==> src/rtl/div_pkg.sv <==
// div_pkg: shared width default and controller state encoding for the sequential divider
package div_pkg;
  localparam int DIV_WIDTH = 16;
  typedef enum logic [1:0] {IDLE, RUN, DONE} state_t;
endpackage

==> src/rtl/sub17.sv <==
// sub17: combinational subtractor returning a-b and a borrow flag
module sub17
  import div_pkg::*;
#(
  parameter int W = DIV_WIDTH + 1
) (
  input  logic [W-1:0] i_a,
  input  logic [W-1:0] i_b,
  output logic [W-1:0] o_diff,
  output logic         o_borrow
);
  logic [W:0] w_sum;
  assign w_sum    = {1'b0, i_a} + {1'b0, ~i_b} + (W+1)'(1);
  assign o_diff   = w_sum[W-1:0];
  assign o_borrow = ~w_sum[W];
endmodule

==> src/rtl/seq_divider16.sv <==
// seq_divider16: unsigned restoring divider, one quotient bit per clock, MSB first
module seq_divider16
  import div_pkg::*;
#(
  parameter int WIDTH = DIV_WIDTH
) (
  input  logic             clk,
  input  logic             rst,
  input  logic             start,
  input  logic [WIDTH-1:0] dividend,
  input  logic [WIDTH-1:0] divisor,
  output logic             ready,
  output logic             done,
  output logic [WIDTH-1:0] quotient,
  output logic [WIDTH-1:0] remainder,
  output logic             div_zero
);
  state_t           r_state, w_next;
  logic [3:0]       r_cnt;
  logic [WIDTH:0]   r_rem;
  logic [WIDTH-1:0] r_q, r_d;
  logic [WIDTH-1:0] r_quotient, r_remainder;
  logic             r_div_zero;
  logic [WIDTH:0]   w_shift, w_diff, w_rem_nxt;
  logic [WIDTH-1:0] w_q_nxt;
  logic             w_borrow, w_accept, w_last;

  assign w_shift   = (r_rem << 1) | (WIDTH+1)'(r_q[WIDTH-1]);
  assign w_rem_nxt = w_borrow ? w_shift : w_diff;
  assign w_q_nxt   = {r_q[WIDTH-2:0], ~w_borrow};

  sub17 #(.W(WIDTH+1)) u_sub (
    .i_a     (w_shift),
    .i_b     ({1'b0, r_d}),
    .o_diff  (w_diff),
    .o_borrow(w_borrow)
  );

  // next state: accept in IDLE, 16 iterations in RUN, single-cycle DONE
  always_comb begin
    ready    = r_state == IDLE;
    done     = r_state == DONE;
    w_accept = ready && start;
    w_last   = r_state == RUN && r_cnt == 4'(WIDTH-1);
    w_next   = r_state == DONE ? IDLE :
               w_last          ? DONE :
               !w_accept       ? r_state :
               divisor == '0   ? DONE : RUN;
  end

  // state register
  always_ff @(posedge clk) begin
    if (rst) r_state <= IDLE;
    else     r_state <= w_next;
  end

  // datapath: capture operands, iterate, publish results on DONE entry
  always_ff @(posedge clk) begin
    if (rst) begin
      r_cnt       <= '0;
      r_rem       <= '0;
      r_q         <= '0;
      r_d         <= '0;
      r_quotient  <= '0;
      r_remainder <= '0;
      r_div_zero  <= 1'b0;
    end else if (w_accept) begin
      r_cnt <= '0;
      r_rem <= '0;
      r_q   <= dividend;
      r_d   <= divisor;
      if (divisor == '0) begin
        r_quotient  <= '1;
        r_remainder <= dividend;
        r_div_zero  <= 1'b1;
      end
    end else if (r_state == RUN) begin
      r_cnt <= r_cnt + 4'd1;
      r_rem <= w_rem_nxt;
      r_q   <= w_q_nxt;
      if (w_last) begin
        r_quotient  <= w_q_nxt;
        r_remainder <= w_rem_nxt[WIDTH-1:0];
        r_div_zero  <= 1'b0;
      end
    end
  end

  assign quotient  = r_quotient;
  assign remainder = r_remainder;
  assign div_zero  = r_div_zero;
endmodule
==> config.mk <==
export PLATFORM = asap7
export DESIGN_NAME = seq_divider16
export DESIGN_NICKNAME = d
export VERILOG_FILES = /design/src/rtl/div_pkg.sv /design/src/rtl/sub17.sv /design/src/rtl/seq_divider16.sv
export SDC_FILE = /design/constraint.sdc
export NUM_CORES = 1
export LEC_CHECK = 0
export ABC_AREA = 1
export BUFFER_PORTS_ARGS = -buffer_cell BUFx2_ASAP7_75t_R
export CORE_UTILIZATION = 54
export CORNER = BC
export DETAILED_ROUTE_END_ITERATION = 6
export PLACE_DENSITY = 0.88
export SYNTH_ARGS = -nofsm -noshare
export SYNTH_HDL_FRONTEND = slang
export SYNTH_SLANG_ARGS = --single-unit
==> constraint.sdc <==
# times in ps, capacitances in fF
create_clock -name clk -period 210 [get_ports clk]
set_input_delay 42 -clock clk [delete_from_list [all_inputs] [get_ports clk]]
set_output_delay 42 -clock clk [all_outputs]
set_load 2 [all_outputs]
==> out/qor.csv, run 1 <==
stage,metric,value,unit
status,status,finished with violations,
status,violations,negative setup slack,
sta,fin_ws,-24.6,ps
logic_synthesis,yosys.cell_types.count,36,
clock_network,path_clk_slew,23,ps
global_route,grt_pass1_vias,6457,
power_and_ir_drop,p_clk_frac,0.214,
finish,fin_nets,915,
finish,synthToLayoutAreaGrowth,25.5,%
power_and_ir_drop,ir_drop,5.11,mV
logic_synthesis,ys_seq_elements,87,
power_and_ir_drop,intPower,1.32,mW
route,viasPerCell,6.89,
finish,nFillCells,669,
sta,fin_crit_sh,1.12,
floorplan,io_pins,70,
clock_network,cts_tree,built,
sta,tightest_slew,82.7,ps
sta,fin_crit,235,ps
power_and_ir_drop,pwr-share-comb,0.457,
setup_path,end_kind,register,
setup_path,critPathMaxFanout,4,
logic_synthesis,synth.yosys.seq_area_share,0.303,
place,io_buffer_count,69,
finish,antenna_cells,0,
logic_synthesis,yosys.area.top_type_share,0.303,
logic_synthesis,syn_area,83.8,um^2
power_and_ir_drop,fin_total_pwr,2.10,mW
route,vias,6713,
clock_network,numCtsBuffers,9,
global_route,grt_max_degree,33,
power_and_ir_drop,power.net_switching,0.779,mW
clock_network,clkSinkCount,87,
logic_synthesis,yosys.area.top_type,DFFHQNx1,
route,postRouteAntennaNets,0,
floorplan,rows,45,
route,post_drt_wl_per_cell,2.02,um
floorplan,chipWidth,14.5,um
sta,slew_viol_final,0,
power_and_ir_drop,leakagePower,73.4,nW
logic_synthesis,synthCells,690,
sta,slew_headroom,0.742,
clock_network,cts-root-buf,BUFx4,
floorplan,start_util,0.556,
floorplan,coreArea,151,um^2
global_route,grt_overflow,0,
sta,rsz0062_at_grt,true,
sta,finalSetupViolations,34,
sta,hold_viol,0,
logic_synthesis,syn_avg_cell_area,0.122,um^2
clock_network,htree_levels,3,
logic_synthesis,synthTopCellsByArea,"DFFHQNx1, AOI21x1, OAI21x1",
sta,skew,3.84,ps
global_route,grt_pass1_wl,3.10,mm
place,dpl_worst_slack,-23.6,ps
sta,fmax,4.26,GHz
logic_synthesis,ys_warn_count,1,
setup_path,arrival,272,ps
place,hpwlAfterDp,1.48,mm
route,first_pass_iters,4,
place,place_congestion,0.579,
setup_path,crit_type,reg -> reg,
finish,layout-drive-gt1-share,0.430,
power_and_ir_drop,switching_share,0.371,
floorplan,die_h,14.5,um
route,drtIter0Drc,65,
clock_network,clkLatencyLatePin,50,ps
job,max_cap_violations,0,
route,drcViolationCount,0,
floorplan,die_area,209,um^2
clock_network,ctsHoldBuffers,0,
worst_hold_path,hp-class,in -> reg,
logic_synthesis,synth_fp_nets,726,
finish,seq_area,25.5,um^2
power_and_ir_drop,seqPwrFrac,0.330,
finish,multi_input_area,51.2,um^2
route,wirelength,1.97,mm
clock_network,clockBufferDepth,2,
power_and_ir_drop,power_density,19900,nW/um^2
setup_path,cp-start-kind,register,
setup_path,required,247,ps
global_route,track_usage,0.115,
[metal layers]
layer  GRT usage  part of all wire  wire (um)
M2         0.235              0.32        637
M3         0.255              0.53       1050
M4        0.0189             0.092        180
M5        0.0452             0.048         94
M6             0                 0          0
M7             0                 0          0
[logic make-up (layout without fill, tap and decap cells)]
family,Yosys count,in the layout,share of synthesized area
AO/OA/AOI/OAI,239,239,0.317
XOR/XNOR,35,35,0.0671
flip-flops,87,87,0.303
buffers and inverters,146,340,0.101
adder cells (fa/ha/maj),1,1,0.00243
AND/OR/NAND/NOR,182,182,0.210
[cell usage after synthesis, drive strengths merged]
library cell and count:
INV 109, DFFHQN 87, NOR2 87, AOI21 58
OAI21 56, OA21 51, AO21 49, NAND2 48
BUF 37, AND3 23, XOR2 21, XNOR2 14
AO32 13, AND2 10, AOI221 9, NAND3 8
OR4 4, AOI22 1, FA 1, NOR3 1
OA211 1, OAI22 1, OR2 1
[sequential cells by signal, summed over array words and instances, names as in the netlist]
| signal | count |
|---|---|
| div_zero | 1 |
| remainder | 16 |
| r_cnt | 4 |
| r_q | 16 |
| r_d | 16 |
| r_state | 2 |
| quotient | 16 |
| r_rem | 16 |
[power by group through the flow]
stage               clock [mW]  sequential [mW]  combinational [mW]
detailed placement           0            0.715               0.866
finish                   0.449            0.691               0.957
CTS                      0.447            0.691               0.921
floorplan                    0            0.713               0.654
global route             0.467            0.693               0.987
global placement             0            0.714               0.854
[through the flow]
step	hold WS, ps	area, um^2	cells	utilization	TNS (ps)
floorplan	38.8	84.7	690	-	-596
global placement	40.3	100	941	0.664	-366
detailed placement	40.1	100	941	0.664	-507
CTS	4.93	104	967	0.691	-440
global route	3.16	105	974	0.697	-854
finish	5.75	105	974	0.697	-635
[worst paths after layout]
kind                                    from             to  slack, ps  depth (start not counted)
worst max-delay path                  r_d[8]  remainder[14]        -25                         11
worst min-delay path             divisor[15]        r_d[15]          6                          2
worst max register to register        r_d[8]  remainder[14]        -25                         11
worst min register to register  quotient[12]   quotient[12]         41                          1
[placed cells by master (no fill, tap or decap), drive strengths merged]
| master | Yosys | final |
|---|---|---|
| OA21 | 51 | 51 |
| AO21 | 49 | 49 |
| XNOR2 | 14 | 14 |
| FA | 1 | 1 |
| CKINVDC | 0 | 2 |
| INV | 109 | 110 |
| BUF | 37 | 228 |
| AND2 | 10 | 10 |
| XOR2 | 21 | 21 |
| AO32 | 13 | 13 |
| NOR2 | 87 | 87 |
| AOI22 | 1 | 1 |
| OR2 | 1 | 1 |
| DFFHQN | 87 | 87 |
| AND3 | 23 | 23 |
| OAI21 | 56 | 56 |
| NOR3 | 1 | 1 |
| OAI22 | 1 | 1 |
| AOI21 | 58 | 58 |
| OR4 | 4 | 4 |
| NAND2 | 48 | 48 |
| AOI221 | 9 | 9 |
| OA211 | 1 | 1 |
| NAND3 | 8 | 8 |
[repair_timing]
| action | in CTS | in global routing |
|---|---|---|
| setup buffers | 10 | 7 |
| setup endpoints to repair | 34 | 35 |
| pin swaps | 24 | 13 |
| hold endpoints to repair | 0 | 0 |
| gates resized for setup | 22 | 5 |
[critical path: stages (launching register included)]
cell	delay (ps)
DFFHQNx1	48
BUFx3	19
XOR2x2	25
NOR2x1	11
NAND2x1	15
OAI21x1	12
AOI21x1	26
INVx4	13
BUFx6f	18
NOR2x2	9
OAI21x1	11
AOI21x1	11
[layout make-up]
cell class / instances / area share
clock buffers: 13 / 0.0154
inverters: 109 / 0.0478
clock inverters: 3 / 0.00734
well taps: 90 / 0.0249
multi-input cells: 457 / 0.487
flip-flops and latches: 87 / 0.243
repair buffers: 215 / 0.175
Note: power is estimated with default switching activity, not from simulation.
==> run 2: changes to the inputs <==
Settings changed: PLACE_DENSITY 0.88 to not set, PLACE_DENSITY_LB_ADDON set to 0.3, SETUP_SLACK_MARGIN set to 10.0.
==> run 2 against run 1 <==
Effect of this change: the run still ends with negative setup slack unresolved; count of clock-buffer cells in the layout shrank 3; worst hold slack worse by 1.8 ps; clock power fell by 7.3%.
==> out/qor.csv, run 2 (synthesis gave the netlist of run 1 again) <==
stage,metric,value,unit
status,status,finished with violations,
status,violations,negative setup slack,
floorplan,io_pins,70,
clock_network,cts-root-buf,BUFx4,
route,viasPerCell,6.72,
route,drcViolationCount,0,
power_and_ir_drop,intPower,1.24,mW
clock_network,numCtsBuffers,9,
power_and_ir_drop,p_clk_frac,0.207,
route,first_pass_iters,4,
route,postRouteAntennaNets,0,
global_route,grt_max_degree,33,
clock_network,ctsHoldBuffers,0,
global_route,grt_overflow,0,
sta,fmax,4.29,GHz
worst_hold_path,hp-class,in -> reg,
finish,fin_area,103,um^2
setup_path,r2r_slack,-23,ps
floorplan,chipWidth,14.5,um
sta,tightest_slew,107,ps
global_route,grt_pass1_vias,6187,
finish,synthToLayoutAreaGrowth,23.1,%
clock_network,cts_tree,built,
power_and_ir_drop,fin_total_pwr,2.01,mW
sta,finalSetupViolations,34,
clock_network,htree_levels,3,
floorplan,die_h,14.5,um
job,max_cap_violations,0,
power_and_ir_drop,seqPwrFrac,0.344,
clock_network,clkLatencyLatePin,52,ps
sta,slew_viol_final,0,
setup_path,cp-start-kind,register,
power_and_ir_drop,switching_share,0.381,
sta,fin_ws,-22.9,ps
setup_path,crit_type,reg -> reg,
sta,skew,4.52,ps
sta,slew_headroom,0.667,
power_and_ir_drop,power_density,19400,nW/um^2
floorplan,die_area,209,um^2
setup_path,crit_top_cell,AOI21x1,
global_route,grt_pass1_wl,2.95,mm
sta,hold_viol,0,
place,place_congestion,0.576,
power_and_ir_drop,power.net_switching,0.765,mW
floorplan,start_util,0.556,
route,wirelength,1.82,mm
power_and_ir_drop,ir_drop,6.45,mV
sta,fin_crit,233,ps
sta,rsz0062_at_grt,true,
finish,layout_commonest_cell,BUFx3,
setup_path,end_kind,register,
finish,layout-drive-gt1-share,0.409,
clock_network,clockBufferDepth,2,
floorplan,rows,45,
clock_network,clkSinkCount,87,
setup_path,path_buf_inv,4,
finish,layout_common_cells,"BUFx3, INVx1, DFFHQNx1",
setup_path,critPathMaxFanout,6,
setup_path,crit_family,compound AO/OA/AOI/OAI gates,
power_and_ir_drop,leakagePower,71.3,nW
route,vias,6415,
sta,fin_crit_sh,1.11,
place,io_buffer_count,69,
sta,hold-worst-slack,3.91,ps
clock_network,path_clk_slew,24,ps
floorplan,coreArea,151,um^2
power_and_ir_drop,pwr-share-comb,0.448,
route,post_drt_wl_per_cell,1.91,um
finish,fin_nets,895,
setup_path,arrival,272,ps
route,drtIter0Drc,129,
setup_path,required,249,ps
finish,final_core_util,0.684,
setup_path,worstPathCellList,INVx1 -> NOR2x1 -> AOI21x1 -> INVx1 -> AOI21x1 -> OAI21x1 -> AOI21x1 -> INVx4 -> BUFx12f -> NOR2x2 -> NOR2x1 -> AOI21x1,
place,postPlaceCellArea,99.2,um^2
setup_path,cpMaxStageDelayCell,DFFHQNx1,
global_route,track_usage,0.109,
finish,antenna_cells,0,
setup_path,cpPeakStageDelay,51,ps
place,hpwlAfterDp,1.44,mm
-- run 2: power by group through the flow --
stage	sequential [mW]	clock (mW)	combinational [mW]
6_report	0.691	0.416	0.899
5_1_grt	0.693	0.436	0.933
4_1_cts	0.691	0.418	0.892
3_5_place_dp	0.715	0	0.849
3_3_place_gp	0.715	0	0.842
2_1_floorplan	0.713	0	0.654
-- run 2: final cells by class --
| cell class | instances | area [um^2] |
|---|---|---|
| clock buffer | 10 | 1.15 |
| clock inverter | 6 | 1.05 |
| fill | 808 | 47.7 |
| inverter | 109 | 5.03 |
| multi-input combinational | 457 | 51.1 |
| sequential | 87 | 25.5 |
| tap | 90 | 2.62 |
| timing repair buffer | 195 | 16.8 |
-- run 2: repair_timing --
action	4_1_cts	5_1_grt
endpoints found under the setup margin	35	42
pin swaps	10	9
setup buffers	7	3
gates resized for setup	19	3
hold endpoints to repair	0	0
-- run 2: final timing paths --
kind	start	endpoint	depth (start not counted)
worst max-delay path	r_d[4]	r_rem[12]	12
worst min register to register	r_q[11]	quotient[12]	1
worst max register to register	r_d[4]	r_rem[12]	12
worst min-delay path	divisor[14]	r_d[14]	2
-- run 2: metal layers --
layer  global-route usage  wire (um)  up-vias
M1                      -          -     2587
M2                  0.243        678     3445
M3                  0.223        924      327
M4                 0.0321        161       56
M5                 0.0279         56        0
M6                      0          0        0
M7                      0          0        -
-- run 2: per-stage QoR --
stage / setup TNS, ps / cells / setup WS [ps]
2_1_floorplan: -596 / 690 / -19.6
3_3_place_gp: -372 / 928 / -15.7
3_5_place_dp: -574 / 928 / -23.6
4_1_cts: -510 / 951 / -19.8
5_1_grt: -862 / 954 / -30.8
6_report: -599 / 954 / -22.9
==> run 3: changes to the inputs <==
Settings changed: SYNTH_HIERARCHICAL set to 1, SYNTH_MINIMUM_KEEP_SIZE set to 0.
==> run 3 against run 2 <==
Effect of this change: sequential power down 2%; critical path type unchanged; global-route usage down 0.99 points; clock power up 16%; critical path depth up 2; first-iteration DRC count down 41%; the run still ends with negative setup slack unresolved; synthesized area down 6.3%; flip-flop and latch count unchanged.
==> out/qor.csv, run 3 <==
stage,metric,value,unit
setup_path,cpMaxStageDelayCell,DFFHQNx1,
setup_path,required,252,ps
setup_path,cp-start-kind,register,
worst_hold_path,hold-path-cell-count,2,
sta,tightest_slew,86.6,ps
route,drcViolationCount,0,
clock_network,clkLatencyLatePin,50,ps
floorplan,rows,44,
sta,fmax,3.87,GHz
job,max_cap_violations,0,
floorplan,start_util,0.552,
clock_network,htree_levels,3,
setup_path,r2r-start,r_rem[2],
route,m2Wirelength,559,um
status,status,finished with violations,
floorplan,die_h,14.1,um
status,violations,negative setup slack,
logic_synthesis,ys_warn_count,33,
global_route,grt_max_degree,38,
clock_network,numCtsBuffers,9,
setup_path,end_kind,register,
global_route,grt_overflow,0,
worst_hold_path,hp-class,in -> reg,
finish,fin_area,95.9,um^2
floorplan,coreArea,142,um^2
floorplan,die_area,198,um^2
sta,fin_crit_sh,1.23,
route,wl_m3,811,um
route,viasPerCell,6.20,
route,routed-wl-m4,94,um
place,place_congestion,0.557,
finish,layout-drive-gt1-share,0.403,
clock_network,clockBufferDepth,2,
setup_path,arrival,301,ps
setup_path,crit_family,compound AO/OA/AOI/OAI gates,
finish,fin_nets,863,
finish,layout_commonest_cell,INVx1,
setup_path,worstPathCellList,INVx2 -> XNOR2x2 -> NAND2x1 -> INVx1 -> AO21x2 -> NAND2x2 -> NAND2x2 -> AOI21x1 -> BUFx6f -> NOR2x1 -> AO21x1 -> OA21x2 -> AND2x2 -> NOR2x1,
setup_path,critPathMaxFanout,16,
setup_path,cp.depth,14,
power_and_ir_drop,leakagePower,66.2,nW
finish,stdcell_count,920,
setup_path,critical_path.startpoint,r_rem[2],
clock_network,ctsHoldBuffers,0,
sta,slew_viol_final,0,
route,drtIter0Drc,76,
power_and_ir_drop,ir_drop,4.92,mV
setup_path,cpPeakStageDelay,43,ps
logic_synthesis,syn_area,78.6,um^2
route,wirelength,1.52,mm
logic_synthesis,synthCells,676,
place,io_buffer_count,69,
setup_path,path_buf_inv,3,
clock_network,path_clk_slew,22,ps
finish,synthToLayoutAreaGrowth,22.1,%
finish,final_core_util,0.674,
finish,antenna_cells,0,
clock_network,cts_tree,built,
floorplan,io_pins,70,
place,dp.cells,898,
setup_path,crit_type,reg -> reg,
sta,fin_crit,259,ps
place,hpwlAfterDp,1.24,mm
sta,finalSetupViolations,33,
global_route,grt_pass1_vias,5754,
sta,rsz0062_at_grt,true,
sta,hold_viol,0,
sta,slew_headroom,0.729,
route,first_pass_iters,3,
clock_network,cts-root-buf,BUFx4,
logic_synthesis,syn_avg_cell_area,0.116,um^2
finish,layout_common_cells,"INVx1, BUFx3, DFFHQNx1",
global_route,track_usage,0.0987,
global_route,grt_pass1_wl,2.53,mm
route,vias,5708,
route,post_drt_wl_per_cell,1.65,um
place,postPlaceCellArea,92.8,um^2
power_and_ir_drop,power_density,19500,nW/um^2
route,postRouteAntennaNets,0,
worst_hold_path,hold_path.startpoint,divisor[1],
clock_network,clkSinkCount,87,
floorplan,chipWidth,14.1,um
sta,skew,3.79,ps
setup_path,rr_worst_depth,14,
sta,fin_ws,-48.7,ps
run 3: path summary, 6_finish.rpt:
kind                  end  slack (ps)
max          remainder[2]         -49
min                r_d[1]           6
max reg2reg  remainder[2]         -49
min reg2reg        r_q[3]          33
run 3: per-stage QoR:
stage / hold WS, ps / power [mW] / worst slack (ps) / TNS [ps]
final: 6.36 / 1.87 / -48.7 / -1400
after global routing: 2.88 / 1.92 / -58.5 / -1714
after CTS: 4.22 / 1.87 / -47.8 / -1364
after detailed placement: 34.8 / 1.40 / -55.1 / -1471
after global placement: 34.5 / 1.39 / -54.0 / -1422
after floorplan: 34.0 / 1.25 / -54.0 / -1476
run 3: routing by layer:
metal  GRT usage  up-vias  share of wire
M7             0        -              0
M3         0.217      203           0.53
M1             -     2395              -
M2         0.203     3052           0.37
M4        0.0221       58          0.062
M6             0        0              0
M5        0.0344        0          0.036
run 3: timing repair:
action	4_1_cts	5_1_grt
setup endpoints to repair	35	34
gates cloned	0	0
pin swaps	0	4
resized for setup	6	4
hold endpoints to repair	0	0
setup buffers	5	1
run 3: power breakdown:
part           switching (mW)  internal (mW)
registers              0.0160          0.658
logic                   0.358          0.356
clock network           0.254          0.229
total                   0.629           1.24
run 3: cell type report:
class	instances	area, um^2
tie	2	0.0875
clock buffer	12	1.71
fill	763	46.5
timing repair buffer	170	14.5
multi-input combinational	433	45.3
inverter	124	5.73
tap	88	2.57
clock inverter	4	0.685
sequential	87	25.4
